`config.mk`:
```
export PLATFORM = ihp-sg13g2
export DESIGN_NAME = hazard_control_unit_flat
export DESIGN_NICKNAME = d
export VERILOG_FILES = /design/src/rtl/hazard_control_unit_if.sv /design/src/rtl/hazard_control_unit.sv /design/src/flat_wrapper.sv
export SDC_FILE = /design/constraint.sdc
export NUM_CORES = 1
export LEC_CHECK = 0
export BUFFER_PORTS_ARGS = -buffer_cell sg13g2_buf_1
export CORE_MARGIN = 24
export CORE_UTILIZATION = 45
export CTS_BUF_LIST = sg13g2_buf_16
export CTS_CLUSTER_DIAMETER = 60
export DETAILED_ROUTE_END_ITERATION = 10
export GPL_TIMING_DRIVEN = 0
export PLACE_DENSITY = 0.71
export SLEW_MARGIN = 20
export SYNTH_ARGS = -nofsm -noshare
export SYNTH_HDL_FRONTEND = slang
export SYNTH_SLANG_ARGS = --single-unit
```
`constraint.sdc`:
```
create_clock -name clk -period 1.35 [get_ports clk]
set_input_delay 0.135 -clock clk [delete_from_list [all_inputs] [get_ports clk]]
set_output_delay 0.135 -clock clk [all_outputs]
set_load 0.02 [all_outputs]
```
`src/rtl/hazard_control_unit_if.sv`:
```
// Pipeline hazard control bus.
// Carries the hazard-detection inputs (load in EXE, register numbers in ID,
// branch outcome, data-memory handshake) toward the control unit, and the
// pipeline-register enables, flush/bubble controls, counters and state back.
// master: pipeline side (drives hazard inputs, receives controls)
// slave : hazard_control_unit (receives hazard inputs, drives controls)
interface hazard_control_unit_if;
  logic        ID_EXE_MemRd;
  logic [2:0]  ID_EXE_rt;
  logic [2:0]  IF_ID_rs;
  logic [2:0]  IF_ID_rt;
  logic        IF_ID_UseRt;
  logic        EXE_BrTaken;
  logic        MEM_Req;
  logic        MEM_Ready;
  logic        PC_Wr;
  logic        IF_ID_Wr;
  logic        IF_ID_Flush;
  logic        ID_EXE_Bubble;
  logic        EXE_MEM_Wr;
  logic        MEM_WB_Wr;
  logic [15:0] StallCnt;
  logic [15:0] FlushCnt;
  logic [1:0]  State;

  modport master (
    output ID_EXE_MemRd, ID_EXE_rt, IF_ID_rs, IF_ID_rt, IF_ID_UseRt,
           EXE_BrTaken, MEM_Req, MEM_Ready,
    input  PC_Wr, IF_ID_Wr, IF_ID_Flush, ID_EXE_Bubble, EXE_MEM_Wr,
           MEM_WB_Wr, StallCnt, FlushCnt, State
  );

  modport slave (
    input  ID_EXE_MemRd, ID_EXE_rt, IF_ID_rs, IF_ID_rt, IF_ID_UseRt,
           EXE_BrTaken, MEM_Req, MEM_Ready,
    output PC_Wr, IF_ID_Wr, IF_ID_Flush, ID_EXE_Bubble, EXE_MEM_Wr,
           MEM_WB_Wr, StallCnt, FlushCnt, State
  );
endinterface

```
`src/rtl/hazard_control_unit.sv`:
```
// Hazard control unit for a 5-stage pipeline.
// Resolves memory freeze, taken-branch flush and load-use stall with priority
// freeze > branch > load-use. Controls are Mealy (combinational from state
// and inputs). Saturating counters track stall and flush cycles.
// Ports:
//   clk  - rising-edge clock
//   rst  - asynchronous active-high reset; forces RUN, zero counters and
//          all controls low while asserted
//   bus  - hazard_control_unit_if.slave (hazard inputs in, controls out)
module hazard_control_unit (
  input  logic                 clk,
  input  logic                 rst,
  hazard_control_unit_if.slave bus
);

  localparam int unsigned CNT_W   = 16;
  localparam logic [CNT_W-1:0] CNT_MAX = '1;

  typedef enum logic [1:0] {
    RUN     = 2'b00,
    LDSTALL = 2'b01,
    MEMWAIT = 2'b10
  } state_e;

  state_e           state_q, state_d;
  logic [CNT_W-1:0] stall_cnt_q, stall_cnt_d;
  logic [CNT_W-1:0] flush_cnt_q, flush_cnt_d;

  logic freeze;
  logic hazard;
  logic hazard_blocked;
  logic illegal_state;
  logic pc_wr, if_id_wr, if_id_flush, id_exe_bubble, exe_mem_wr, mem_wb_wr;

  // Hazard conditions; register 0 is not special here.
  always_comb begin
    freeze = bus.MEM_Req & ~bus.MEM_Ready;
    hazard = bus.ID_EXE_MemRd &
             ((bus.ID_EXE_rt == bus.IF_ID_rs) |
              (bus.IF_ID_UseRt & (bus.ID_EXE_rt == bus.IF_ID_rt)));
  end

  // Next state and Mealy controls.
  always_comb begin
    pc_wr          = 1'b1;
    if_id_wr       = 1'b1;
    if_id_flush    = 1'b0;
    id_exe_bubble  = 1'b0;
    exe_mem_wr     = 1'b1;
    mem_wb_wr      = 1'b1;
    state_d        = RUN;
    hazard_blocked = 1'b0;
    illegal_state  = 1'b0;

    case (state_q)
      RUN, MEMWAIT: hazard_blocked = 1'b0;
      // The stalled load has moved on; one bubble per load-use is enough.
      LDSTALL:      hazard_blocked = 1'b1;
      default:      illegal_state  = 1'b1;
    endcase

    if (freeze) begin
      pc_wr      = 1'b0;
      if_id_wr   = 1'b0;
      exe_mem_wr = 1'b0;
      mem_wb_wr  = 1'b0;
      state_d    = MEMWAIT;
    end else if (bus.EXE_BrTaken) begin
      if_id_flush   = 1'b1;
      id_exe_bubble = 1'b1;
      state_d       = RUN;
    end else if (hazard && !hazard_blocked) begin
      pc_wr         = 1'b0;
      if_id_wr      = 1'b0;
      id_exe_bubble = 1'b1;
      state_d       = LDSTALL;
    end

    if (illegal_state) begin
      state_d = RUN;
    end

    // Reset holds every control low independent of the clock.
    if (rst) begin
      pc_wr         = 1'b0;
      if_id_wr      = 1'b0;
      if_id_flush   = 1'b0;
      id_exe_bubble = 1'b0;
      exe_mem_wr    = 1'b0;
      mem_wb_wr     = 1'b0;
    end
  end

  // Saturating event counters.
  always_comb begin
    stall_cnt_d = stall_cnt_q;
    flush_cnt_d = flush_cnt_q;
    if (!pc_wr && (stall_cnt_q != CNT_MAX)) begin
      stall_cnt_d = stall_cnt_q + CNT_W'(1);
    end
    if (if_id_flush && (flush_cnt_q != CNT_MAX)) begin
      flush_cnt_d = flush_cnt_q + CNT_W'(1);
    end
  end

  // State and counter registers.
  always_ff @(posedge clk or posedge rst) begin
    if (rst) begin
      state_q     <= RUN;
      stall_cnt_q <= '0;
      flush_cnt_q <= '0;
    end else begin
      state_q     <= state_d;
      stall_cnt_q <= stall_cnt_d;
      flush_cnt_q <= flush_cnt_d;
    end
  end

  assign bus.PC_Wr         = pc_wr;
  assign bus.IF_ID_Wr      = if_id_wr;
  assign bus.IF_ID_Flush   = if_id_flush;
  assign bus.ID_EXE_Bubble = id_exe_bubble;
  assign bus.EXE_MEM_Wr    = exe_mem_wr;
  assign bus.MEM_WB_Wr     = mem_wb_wr;
  assign bus.StallCnt      = stall_cnt_q;
  assign bus.FlushCnt      = flush_cnt_q;
  assign bus.State         = state_q;

endmodule

```
`src/flat_wrapper.sv`:
```
// flat-port wrapper written by rule: the top's interface ports become plain ports
module hazard_control_unit_flat 
  (clk, rst, bus_ID_EXE_MemRd, bus_ID_EXE_rt, bus_IF_ID_rs, bus_IF_ID_rt, bus_IF_ID_UseRt, bus_EXE_BrTaken, bus_MEM_Req, bus_MEM_Ready, bus_PC_Wr, bus_IF_ID_Wr, bus_IF_ID_Flush, bus_ID_EXE_Bubble, bus_EXE_MEM_Wr, bus_MEM_WB_Wr, bus_StallCnt, bus_FlushCnt, bus_State);
  hazard_control_unit_if bus_i ();
  input  logic clk;
  input  logic rst;
  input wire logic [$bits(bus_i.ID_EXE_MemRd)-1:0] bus_ID_EXE_MemRd;
  input wire logic [$bits(bus_i.ID_EXE_rt)-1:0] bus_ID_EXE_rt;
  input wire logic [$bits(bus_i.IF_ID_rs)-1:0] bus_IF_ID_rs;
  input wire logic [$bits(bus_i.IF_ID_rt)-1:0] bus_IF_ID_rt;
  input wire logic [$bits(bus_i.IF_ID_UseRt)-1:0] bus_IF_ID_UseRt;
  input wire logic [$bits(bus_i.EXE_BrTaken)-1:0] bus_EXE_BrTaken;
  input wire logic [$bits(bus_i.MEM_Req)-1:0] bus_MEM_Req;
  input wire logic [$bits(bus_i.MEM_Ready)-1:0] bus_MEM_Ready;
  output wire logic [$bits(bus_i.PC_Wr)-1:0] bus_PC_Wr;
  output wire logic [$bits(bus_i.IF_ID_Wr)-1:0] bus_IF_ID_Wr;
  output wire logic [$bits(bus_i.IF_ID_Flush)-1:0] bus_IF_ID_Flush;
  output wire logic [$bits(bus_i.ID_EXE_Bubble)-1:0] bus_ID_EXE_Bubble;
  output wire logic [$bits(bus_i.EXE_MEM_Wr)-1:0] bus_EXE_MEM_Wr;
  output wire logic [$bits(bus_i.MEM_WB_Wr)-1:0] bus_MEM_WB_Wr;
  output wire logic [$bits(bus_i.StallCnt)-1:0] bus_StallCnt;
  output wire logic [$bits(bus_i.FlushCnt)-1:0] bus_FlushCnt;
  output wire logic [$bits(bus_i.State)-1:0] bus_State;
  assign bus_i.ID_EXE_MemRd = bus_ID_EXE_MemRd;
  assign bus_i.ID_EXE_rt = bus_ID_EXE_rt;
  assign bus_i.IF_ID_rs = bus_IF_ID_rs;
  assign bus_i.IF_ID_rt = bus_IF_ID_rt;
  assign bus_i.IF_ID_UseRt = bus_IF_ID_UseRt;
  assign bus_i.EXE_BrTaken = bus_EXE_BrTaken;
  assign bus_i.MEM_Req = bus_MEM_Req;
  assign bus_i.MEM_Ready = bus_MEM_Ready;
  assign bus_PC_Wr = bus_i.PC_Wr;
  assign bus_IF_ID_Wr = bus_i.IF_ID_Wr;
  assign bus_IF_ID_Flush = bus_i.IF_ID_Flush;
  assign bus_ID_EXE_Bubble = bus_i.ID_EXE_Bubble;
  assign bus_EXE_MEM_Wr = bus_i.EXE_MEM_Wr;
  assign bus_MEM_WB_Wr = bus_i.MEM_WB_Wr;
  assign bus_StallCnt = bus_i.StallCnt;
  assign bus_FlushCnt = bus_i.FlushCnt;
  assign bus_State = bus_i.State;
  hazard_control_unit u_core (.clk(clk), .rst(rst), .bus(bus_i));
endmodule
```
# Word-level counts from Yosys, hierarchy flattened
# Cells that the tools add are included.
# totals
regBits	34
input_bits	16
out_inout_bits	40
word_cells	41
# classes
addsub	2
eq_ne	6
muxes	18
bitwise	5
n_reduce_logical	7
# ops
operator	count
adder 16 x 1 -> 16 bit (second input constant)	2
!= test 16 bit (second input constant)	2
two-way mux 1 bit	15
== test 3 bit	2
two-way mux 2 bit	3
AND 1 bit	3
logical AND 1 bit	3
OR reduction 3 bit	1
== test 2 x 1 -> 1 bit (second input constant)	1
== test 2 bit (second input constant)	1
zero test 1 bit	2
zero test 2 bit	1
inverter 1 bit	1
bitwise OR 1 bit	1

# Longest topological paths before layout
# Gate-level depths: netlist of the first run.
# depth
depth_word	11
ltp_mapped	7
mapped_depth_nobuf	7

# Worst setup path after synthesis of the first run
# OpenSTA, ideal clock, no wires.
# synth_timing
path_kind	register to register
start	register u_core.flush_cnt_q[0], in the netlist u_core.bus.FlushCnt[0]
end	register u_core.flush_cnt_q[14], in the netlist u_core.bus.FlushCnt[14]
setup_ns	0.120
arrival_time_ns	1.064
required_time_ns	1.230
setup_slack_ns	0.167
stages_incl_launch_ff	7
n_path_buf	0
synth_period_minus_slack_ns	1.183
cell_sequence	dfrbpq_1 > nand4_1 > nor2_2 > inv_1 > nor4_2 > nand2_1 > mux2_1
# synth_between
elab_chain_len	2
elab_cells_between_ends	3
classes_between	add/sub (1); eq/ne (1); reduce/logical (1)
# synth_rtl
item	line	source
start: declaration	hazard_control_unit.sv:27	logic [CNT_W-1:0] flush_cnt_q, flush_cnt_d;
start signal: assignment	hazard_control_unit.sv:115	flush_cnt_q <= flush_cnt_d;
branches (longest 2 deep; another with adder 16 x 1 -> 16 bit)	-	
# Parallel ways; which one is timed is not known.
# A chain may end at the register's enable or synchronous reset.

# Worst setup path in the final report of the first run
# layout_timing
start	register u_core.flush_cnt_q[14], in the netlist u_core.bus.FlushCnt[14]
end	register u_core.flush_cnt_q[3], in the netlist u_core.bus.FlushCnt[3]
# layout_between
elab_chain_len	2
# layout_rtl
item	line	source
!= test 16 bit	hazard_control_unit.sv:101	if (if_id_flush && (flush_cnt_q != CNT_MAX)) begin
logical AND 1 bit	hazard_control_unit.sv:101	
# No other way between the ends.

==> summary.txt, run 1 <==
Synth
  – Most frequent cells after synthesis: dfrbpq_1 (34), xnor2_1 (21), nand2_1 (12), nand4_1 (11), nand3_1 (10)
  – Top-count cell post-synth: dfrbpq_1
  – Top cells by area, synth: dfrbpq_1 (55%), xnor2_1 (10%), nand4_1 (4.0%)
  – Synth warn: 1
  – Synth top area share: 55.0%
  – Register area share after synthesis: 55.0%
  – Synth unique cells: 27
  – Mapped Cells: 158
  – Synth Register Bits: 34
  – Top FF cell, synth: dfrbpq_1
  – Synthesized Nets: 174
  – Mean post-synth cell area: 19.2 sq um
  – Area leader, netlist: dfrbpq_1
  – Syn Std Cell Area: 3030 sq um

Floorplanning
  – Die height: 130 microns
  – Starting density of the core: 46.7%
  – Die area: 16900 sq um
  – Die W: 130 microns
  – IO Pins: 56
  – Std cell rows: 21
  – Core Area: 6480 sq um
  – Tapcell Cnt: 0

Clock network
  – Clk Tree Root Cell: buf_16
  – Clock transition at the registers of the reported paths: 0.02 ns
  – Clock latency on the worst-skew pair: 0.16 ns
  – H-tree levels: 3
  – Clock Path Buffers: 2
  – CTS tree: built
  – Hold_buf cts: 0
  – Clock buffer count from CTS: 9
  – Clk sinks: 34

Placement
  – Port bufs: 55
  – Dpl hpwl: 4480 microns
  – Routability cong.: 0.580

Setup path
  – Critical path arrival: 1.24 ns
  – CP endpoint kind: register
  – RR Startpoint: u_core.bus.FlushCnt[14]$_DFFE_PP0P_
  – Worst setup path start: u_core.bus.FlushCnt[14]$_DFFE_PP0P_
  – Slowest cell delay on critical path: 0.22 ns
  – Crit Path Max Fanout: 6
  – Worst-path cell chain: nand3_1 > or2_1 > nor3_1 > a21oi_1 > nand4_1 > xnor2_1
  – WP data required: 1.38 ns
  – Reg-to-reg endpoint: u_core.bus.FlushCnt[3]$_DFFE_PP0P_
  – Startpoint types: register
  – Reg2Reg Depth: 6
  – CP Class: reg2reg
  – Worst reg2reg setup slack: 0.15 ns
  – Critical path's slowest cell: dfrbpq_1

Detailed routing
  – Routed Antenna Nets: 0
  – DRT Pass-1 Iters: 3
  – Drt drc: 0
  – Routed WL: 5660 microns
  – Vias: 1275
  – Per-cell routed wire length: 24.1 microns
  – Via density: 5.43
  – DRT iter0 DRCs: 39

Timing
  – RSZ-0062 raised after global routing: false
  – Final slew viol count: 0
  – Final setup fails: 0
  – Final Hold Viols: 0
  – Slew margin rel.: 88.9%
  – Tightest Pin Transition: 0.278 ns
  – Setup TNS: 0 ns
  – Post-Route Skew: 0.00254 ns
  – Period utilisation layout: 89.2%
  – Max-fanout violation count: 0
  – Tmin final: 1.20 ns
  – Fmax: 0.830 GHz

GRT
  – Metal4 Track Usage GR: 0%
  – Vias in the first global route: 1364
  – GR Util Metal2: 11.2%
  – Largest net degree at the start of global routing: 9
  – Global-route wire length before repair: 8860 microns
  – Gr usage total: 4.73%
  – GR Util Metal3: 8.07%
  – Busiest grt layer: Metal2
  – Gr ovfl total: 0
  – Initial antenna violation count: 0

Pwr
  – Peak supply drop: 7.43 mV
  – LEAKAGE: 0.185 uW
  – Pwr per Cell Area: 892 nW/um^2
  – Total Power: 3500 uW

Layout
  – P&R area growth vs syn: 29.9%
  – Antenna cells: 0
  – Fill count: 328
  – Final Net Count: 247
  – Fraction of layout cells with a size suffix above 1: 8.51%

Worst hold path
  – Hold_sp: bus_EXE_BrTaken
  – Hold depth: 2
  – Hold Path End: u_core.bus.State[0]$_DFF_PP0_
  – HP Class: in2reg

Flow run
  – Max-Cap Viols: 0

Status
  – Outcome: completed
-- stage by stage --
step	worst slack, ns	utilization, %	hold WS (ns)	instance area (sq um)	cells
final	0.145	60.7	0.166	3930	235
after global routing	0.0202	60.7	0.172	3930	235
after CTS	0.0209	60.4	0.156	3910	234
after detailed placement	0.0314	53.6	0.280	3470	219
after global placement	0.0954	52.9	0.281	3430	213
after floorplan	0.167	-	0.196	3030	158
-- power breakdown --
group | switching, uW | total [uW] | internal (uW)
clock network | 353 | 1330 | 979
logic | 243 | 414 | 171
registers | 139 | 1760 | 1620
total | 734 | 3500 | 2770
-- repair_timing --
item / 4_1_cts / 5_1_grt
resized for setup: 0 / 2
endpoints found under the setup margin: 0 / 5
hold endpoints to repair: 0 / 0
setup buffers: 0 / 1
-- per-layer routing --
layer,share of wire [%],routed length [microns]
Metal2,50,2840
Metal3,49,2780
Metal4,0.67,38
Metal5,0,0
-- worst max-delay path, delay by kind of cell (launching register included) --
kind | cells | cell delay (ns)
flops | 1 | 0.22
simple gates | 4 | 0.54
xor+xnor | 1 | 0.09
compound gates | 1 | 0.22
-- worst max-delay path by stage --
stage,depth (start not counted),to
floorplan,6,u_core.bus.FlushCnt[14]$_DFFE_PP0P_
global placement,2,u_core.bus.FlushCnt[1]$_DFFE_PP0P_
detailed placement,8,u_core.bus.StallCnt[7]$_DFFE_PP0P_
CTS,4,u_core.bus.FlushCnt[7]$_DFFE_PP0P_
global route,5,u_core.bus.FlushCnt[3]$_DFFE_PP0P_
finish,6,u_core.bus.FlushCnt[3]$_DFFE_PP0P_
-- layout by cell type, fill, tap and decap left out, drive strengths merged --
cell type,instances
buf,74
dfrbpq,34
xnor2,21
inv,13
nand2,13
nand4,11
nand3,10
xor2,8
a21oi,8
and2,7
nor2,7
and4,6
nor3,4
mux2,4
nand2b,4
nor4,3
nor2b,3
o21ai,2
or2,1
and3,1
a21o,1
-- sequential cells by signal, indices dropped and copies added, names as in the netlist --
name and count:
u_core.bus.FlushCnt 16, u_core.bus.StallCnt 16, u_core.bus.State 2
-- layout make-up --
cell class | count | area (sq um) | share of cell area [%]
Clock buffer | 9 | 408 | 10.4
Inverter | 7 | 38.1 | 0.970
Multi-Input combinational cell | 114 | 1300 | 33.1
Clock inverter | 6 | 32.7 | 0.831
Buffer | 3 | 23.6 | 0.600
Timing Repair Buffer | 62 | 459 | 11.7
Sequential cell | 34 | 1670 | 42.4
-- logic make-up after synthesis --
family / count (synthesis) / share of synthesized area, %
simple gates: 70 / 23.0
flops: 34 / 55.0
xor+xnor: 29 / 13.9
compound gates: 11 / 3.60
buf+inv: 10 / 2.04
mux: 4 / 2.40
Note: power is estimated with default switching activity, not from simulation.
==> inputs of run 2 (changes only) <==
==> constraint.sdc (replaced) <==
create_clock -name clk -period 1.35 [get_ports clk]
set_input_delay 0.2025 -clock clk [delete_from_list [all_inputs] [get_ports clk]]
set_output_delay 0.2025 -clock clk [all_outputs]
set_load 0.02 [all_outputs]
==> run 2 against run 1 <==
Net effect: critical path depth up 2; global-route usage unchanged; final cell count unchanged; first-iteration DRC count unchanged.
==> summary.txt, run 2 (same netlist as run 1, synthesis figures left out) <==
Setup path
  – Worst-path cell chain: buf_1 > xnor2_1 > and4_1 > o21ai_1 > nand2_2 > inv_1 > buf_1 > buf_1
  – Critical Path Stages: 8 (+2)
  – Most used cell, CP: buf_1
  – Worst reg2reg setup slack: 0.15 ns (about the same)
  – Reg2Reg Depth: 6 (unchanged)
  – Critical path arrival: 1.07 ns (-0.17 ns)
  – Reg-to-reg endpoint: u_core.bus.FlushCnt[3]$_DFFE_PP0P_
  – Critical path's slowest cell: o21ai_1
  – Slowest cell delay on critical path: 0.17 ns (-0.05 ns)
  – WP data required: 1.15 ns (-0.23 ns)
  – Kind of cell adding the most delay to the critical path: buffers and inverters
  – CP endpoint kind: output pin
  – RR Startpoint: u_core.bus.FlushCnt[14]$_DFFE_PP0P_
  – Crit Path Max Fanout: 5 (-1)
  – Startpoint types: input pin
  – CP Class: in2out
  – Buf+Inv Stages, Crit Path: 4 (+4)

GRT
  – Global-route wire length before repair: 8860 microns (unchanged)
  – Largest net degree at the start of global routing: 9 (unchanged)
  – Gr usage total: 4.73% (unchanged)
  – Gr ovfl total: 0 (unchanged)
  – Initial antenna violation count: 0 (unchanged)
  – Vias in the first global route: 1364 (unchanged)

Floorplanning
  – Core Area: 6480 sq um (unchanged)
  – Std cell rows: 21 (unchanged)
  – Starting density of the core: 46.7% (unchanged)
  – IO Pins: 56 (unchanged)
  – Tapcell Cnt: 0 (unchanged)
  – Die height: 130 microns (unchanged)
  – Die area: 16900 sq um (unchanged)
  – Die W: 130 microns (unchanged)

Timing
  – Period utilisation layout: 94.1% (+4.9 points)
  – Max-fanout violation count: 0 (unchanged)
  – Hold slack: 0.234 ns (+0.0675 ns)
  – Tmin final: 1.27 ns (+0.0656 ns)
  – Final slew viol count: 0 (unchanged)
  – Slew margin rel.: 88.9% (unchanged)
  – RSZ-0062 raised after global routing: true
  – Final setup fails: 0 (unchanged)
  – Post-Route Skew: 0.00254 ns (unchanged)
  – Fmax: 0.787 GHz (-5.2%)
  – Final Hold Viols: 0 (unchanged)
  – Tightest Pin Transition: 0.278 ns (unchanged)

Detailed routing
  – DRT iter0 DRCs: 39 (unchanged)
  – Per-cell routed wire length: 24.1 microns (unchanged)
  – Drt drc: 0 (unchanged)
  – Vias: 1275 (unchanged)
  – Via density: 5.43 (unchanged)
  – Routed Antenna Nets: 0 (unchanged)
  – Routed WL: 5660 microns (unchanged)
  – DRT Pass-1 Iters: 3 (unchanged)

Clock network
  – Clk sinks: 34 (unchanged)
  – Clk Tree Root Cell: buf_16
  – Clock buffer count from CTS: 9 (unchanged)
  – Hold_buf cts: 0 (unchanged)
  – CTS tree: built
  – Clock transition at the registers of the reported paths: 0.02 ns (about the same)
  – Clock Path Buffers: 2 (unchanged)
  – H-tree levels: 3 (unchanged)
  – Clock latency on the worst-skew pair: 0.16 ns (about the same)

Pwr
  – Switching fraction of total power: 21.0% (unchanged)
  – Clock Power Share: 38.0% (about the same)
  – P_int: 2770 uW (unchanged)
  – Pwr per Cell Area: 892 nW/um^2 (unchanged)
  – Peak supply drop: 7.43 mV (unchanged)
  – Switch Pwr: 734 uW (unchanged)
  – Total Power: 3500 uW (unchanged)
  – LEAKAGE: 0.185 uW (unchanged)
  – Comb pwr share: 11.8% (about the same)
  – Sequential fraction of design power: 50.2% (about the same)

Worst hold path
  – Hold_sp: bus_EXE_BrTaken
  – HP Class: in2reg
  – Hold Path End: u_core.bus.State[0]$_DFF_PP0_
  – Hold depth: 2 (unchanged)

Layout
  – Most common cell after layout, fill and taps aside: buf_1
  – Final Net Count: 247 (unchanged)
  – Post-route cell area: 3930 sq um (unchanged)
  – P&R area growth vs syn: 29.9% (unchanged)
  – Antenna cells: 0 (unchanged)
  – Most frequent cells in the layout: buf_1 (62), dfrbpq_1 (34), xnor2_1 (21)
  – Final Core Density: 60.7% (unchanged)
  – Fraction of layout cells with a size suffix above 1: 8.51% (unchanged)

Flow run
  – Max-Cap Viols: 0 (unchanged)

Placement
  – Port bufs: 55 (unchanged)
  – DP Area: 3470 sq um (unchanged)
  – Dpl hpwl: 4480 microns (unchanged)
  – Routability cong.: 0.580 (unchanged)

Status
  – Outcome: completed
-- run 2: what timing repair did --
item / 4_1_cts / 5_1_grt
endpoints found under the hold margin: 0 / 0
setup endpoints to repair: 0 / 6
setup buffers: 0 / 1
resized for setup: 0 / 2
-- run 2: power groups by stage --
| stage | combinational, uW | clock (uW) | sequential [uW] |
|---|---|---|---|
| after floorplan | 159 | 0 | 1840 |
| after global placement | 409 | 0 | 1770 |
| after detailed placement | 419 | 0 | 1770 |
| after CTS | 421 | 1350 | 1760 |
| after global routing | 456 | 1390 | 1780 |
| final | 414 | 1330 | 1760 |
-- run 2: worst max-delay path by stage --
stage | start | to | slack [ns]
3_3_place_gp | rst | u_core.bus.FlushCnt[1]$_DFFE_PP0P_ | 0.03
5_1_grt | bus_ID_EXE_rt[2] | bus_PC_Wr | -0.01
3_5_place_dp | bus_ID_EXE_rt[1] | u_core.bus.StallCnt[7]$_DFFE_PP0P_ | -0.04
4_1_cts | bus_ID_EXE_rt[2] | bus_PC_Wr | 0.02
2_1_floorplan | bus_MEM_Req | u_core.bus.FlushCnt[7]$_DFFE_PP0P_ | 0.17
6_report | bus_ID_EXE_rt[2] | bus_PC_Wr | 0.08
-- run 2: layout make-up --
class	count	area, sq um
clock inverter	6	32.7
multi-input combinational	114	1300
fill	328	2550
sequential	34	1670
timing repair buffer	62	459
buffer	3	23.6
clock buffer	9	408
inverter	7	38.1
-- run 2: stage by stage --
step                setup slack, ns  cells  setup TNS (ns)
finish                       0.0796    235               0
global route                -0.0112    235         -0.0112
global placement             0.0323    213               0
floorplan                     0.167    158               0
detailed placement          -0.0361    219         -0.0438
CTS                          0.0181    234               0
-- run 2: worst reg2reg max path: cells and delay by family, from the launching register on --
family	cells	stage delay, ns
DFF	1	0.22
AOI/OAI and AO/OA	1	0.22
and+or+nand+nor	4	0.54
xor gates and xnor gates	1	0.09
-- run 2: metal layers --
layer   wire length, microns  vias to the layer above  track usage [%]
Metal1                     -                      721                -
Metal5                     0                        -                0
Metal3                  2780                        2             8.07
Metal4                    38                        0                0
Metal2                  2840                      552             11.2
==> inputs of run 3 (changes only) <==
--- a/config.mk
+++ b/config.mk
@@ -12,6 +12,7 @@
 export CTS_CLUSTER_DIAMETER = 60
 export DETAILED_ROUTE_END_ITERATION = 10
 export GPL_TIMING_DRIVEN = 0
+export MAX_ROUTING_LAYER = Metal4
 export PLACE_DENSITY = 0.71
 export SLEW_MARGIN = 20
 export SYNTH_ARGS = -nofsm -noshare
==> run 3 against run 2 <==
Net effect: register-to-register slack barely moved; clock power barely moved; critical path depth did not move.
==> summary.txt, run 3 (same netlist as run 1, synthesis figures left out) <==
GRT
  – GR Util Metal3: 7.99% (-0.082 points)
  – Initial antenna violation count: 0 (unchanged)
  – Gr ovfl total: 0 (unchanged)
  – Busiest grt layer: Metal2
  – Global-route wire length before repair: 8860 microns (unchanged)
  – Vias in the first global route: 1371 (+0.51%)
  – Metal4 Track Usage GR: 0% (unchanged)
  – GR Util Metal2: 11.3% (+0.13 points)
  – Gr usage total: 6.57% (+1.8 points)
  – Largest net degree at the start of global routing: 9 (unchanged)

Flow run
  – Max-Cap Viols: 0 (unchanged)

Detailed routing
  – Vias: 1272 (-0.24%)
  – DRT iter0 DRCs: 36 (-7.7%)
  – Routed WL: 5650 microns (-0.18%)
  – Drt drc: 0 (unchanged)
  – Per-cell routed wire length: 24.0 microns (-0.18%)
  – Routed Antenna Nets: 0 (unchanged)
  – Via density: 5.41 (-0.24%)
  – DRT Pass-1 Iters: 4 (+1)

Pwr
  – Sequential fraction of design power: 50.2% (about the same)
  – LEAKAGE: 0.185 uW (unchanged)
  – P_int: 2770 uW (about the same)
  – Comb pwr share: 11.8% (about the same)
  – Total Power: 3500 uW (about the same)
  – Pwr per Cell Area: 891 nW/um^2 (about the same)
  – Peak supply drop: 7.42 mV (-0.14%)
  – Clock Power Share: 38.1% (about the same)
  – Switching fraction of total power: 20.9% (-0.052 points)
  – Switch Pwr: 732 uW (-0.31%)

Floorplanning
  – Starting density of the core: 46.7% (unchanged)
  – Core Area: 6480 sq um (unchanged)
  – Die W: 130 microns (unchanged)
  – Die area: 16900 sq um (unchanged)
  – Tapcell Cnt: 0 (unchanged)
  – Die height: 130 microns (unchanged)
  – IO Pins: 56 (unchanged)
  – Std cell rows: 21 (unchanged)

Layout
  – Final Net Count: 247 (unchanged)
  – Layout Cells excl Fill: 235 (unchanged)
  – Most common cell after layout, fill and taps aside: buf_1
  – P&R area growth vs syn: 29.9% (unchanged)
  – Final Core Density: 60.7% (unchanged)
  – Antenna cells: 0 (unchanged)
  – Most frequent cells in the layout: buf_1 (62), dfrbpq_1 (34), xnor2_1 (21)
  – Fill count: 328 (unchanged)
  – Fraction of layout cells with a size suffix above 1: 8.51% (unchanged)

Clock network
  – Clock Path Buffers: 2 (unchanged)
  – Clock transition at the registers of the reported paths: 0.02 ns (about the same)
  – Clk sinks: 34 (unchanged)
  – Clk Tree Root Cell: buf_16
  – Clock latency on the worst-skew pair: 0.16 ns (about the same)
  – Clock buffer count from CTS: 9 (unchanged)
  – H-tree levels: 3 (unchanged)
  – CTS tree: built

Timing
  – Final slew viol count: 0 (unchanged)
  – Setup TNS: 0 ns (unchanged)
  – Final setup fails: 0 (unchanged)
  – Post-Route Skew: 0.00272 ns (+0.000172 ns)
  – Max-fanout violation count: 0 (unchanged)
  – Slew margin rel.: 89.0% (about the same)
  – Period utilisation layout: 94.0% (-0.13 points)
  – Tmin final: 1.27 ns (-0.00176 ns)
  – Fmax: 0.788 GHz (+0.14%)
  – RSZ-0062 raised after global routing: true
  – Tightest Pin Transition: 0.277 ns (-0.00134 ns)
  – Final Hold Viols: 0 (unchanged)

Setup path
  – Most used cell, CP: buf_1
  – Critical path's slowest cell: o21ai_1
  – CP endpoint kind: output pin
  – Kind of cell adding the most delay to the critical path: buffers and inverters
  – Buf+Inv Stages, Crit Path: 4 (unchanged)
  – CP Class: in2out
  – Slowest cell delay on critical path: 0.17 ns (about the same)
  – WP data required: 1.15 ns (about the same)
  – Startpoint types: input pin
  – Worst-path cell chain: buf_1 > xnor2_1 > and4_1 > o21ai_1 > nand2_2 > inv_1 > buf_1 > buf_1
  – Crit Path Max Fanout: 5 (unchanged)
  – Critical path arrival: 1.07 ns (about the same)

Placement
  – Dpl cells: 219 (unchanged)
  – Port bufs: 55 (unchanged)
  – Dpl hpwl: 4480 microns (unchanged)
  – Routability cong.: 0.726 (+25%)

Worst hold path
  – HP Class: in2reg

Status
  – Outcome: completed
[run 3: cell counts in the layout (fill, tap and decap cells not counted)]
No cell type changed its count.
[run 3: through the flow]
| stage | hold WS (ns) | worst slack, ns | cell area [sq um] |
|---|---|---|---|
| finish | 0.233 | 0.0814 | 3930 |
| floorplan | 0.263 | 0.167 | 3030 |
| global placement | 0.281 | 0.0323 | 3430 |
| CTS | 0.223 | 0.0181 | 3910 |
| detailed placement | 0.280 | -0.0361 | 3470 |
| global route | 0.239 | -0.0112 | 3930 |
[run 3: path summary, 6_finish.rpt]
| check | slack (ns) | cells after the start | endpoint | from |
|---|---|---|---|---|
| min reg2reg | 0.28 | 1 | u_core.bus.StallCnt[11]$_DFFE_PP0P_ | u_core.bus.StallCnt[11]$_DFFE_PP0P_ |
| min | 0.23 | 2 | u_core.bus.State[0]$_DFF_PP0_ | bus_EXE_BrTaken |
| max reg2reg | 0.16 | 6 | u_core.bus.FlushCnt[3]$_DFFE_PP0P_ | u_core.bus.FlushCnt[14]$_DFFE_PP0P_ |
| max in group asynchronous | 0.56 | 4 | u_core.bus.FlushCnt[15]$_DFFE_PP0P_ | rst |
| min in group asynchronous | 0.46 | 3 | u_core.bus.StallCnt[4]$_DFFE_PP0P_ | rst |
| max | 0.08 | 8 | bus_PC_Wr | bus_ID_EXE_rt[2] |
[run 3: final cells by class]
cell class / count / area (sq um) / area share, %
Buffer: 3 / 23.6 / 0.600
Inverter: 7 / 38.1 / 0.970
Sequential cell: 34 / 1670 / 42.4
Timing Repair Buffer: 62 / 459 / 11.7
Clock buffer: 9 / 408 / 10.4
Clock inverter: 6 / 32.7 / 0.831
Multi-Input combinational cell: 114 / 1300 / 33.1
[run 3: metal layers]
| layer | wire [microns] | share of wire (%) | up-vias |
|---|---|---|---|
| Metal3 | 2750 | 49 | 2 |
| Metal1 | - | - | 723 |
| Metal2 | 2890 | 51 | 547 |
| Metal5 | 0 | 0 | - |
| Metal4 | 7 | 0.12 | 0 |
[run 3: timing repair]
action                                  CTS  global route
endpoints found under the setup margin    0             6
setup buffers                             0             1
gates resized for setup                   0             2
hold buffers                              0             0
[run 3: power by group through the flow]
stage | combinational, uW | clock (uW) | sequential (uW)
2_1_floorplan | 159 | 0 | 1840
3_3_place_gp | 409 | 0 | 1770
3_5_place_dp | 419 | 0 | 1770
4_1_cts | 421 | 1350 | 1760
5_1_grt | 456 | 1390 | 1780
6_report | 413 | 1330 | 1760
[run 3: worst reg2reg max path: cells and delay by family (launching register included)]
kind / cells / stage delay [ns]
AO/OA/AOI/OAI: 1 / 0.21
XOR/XNOR: 1 / 0.09
flip-flops: 1 / 0.22
AND/OR/NAND/NOR: 4 / 0.53
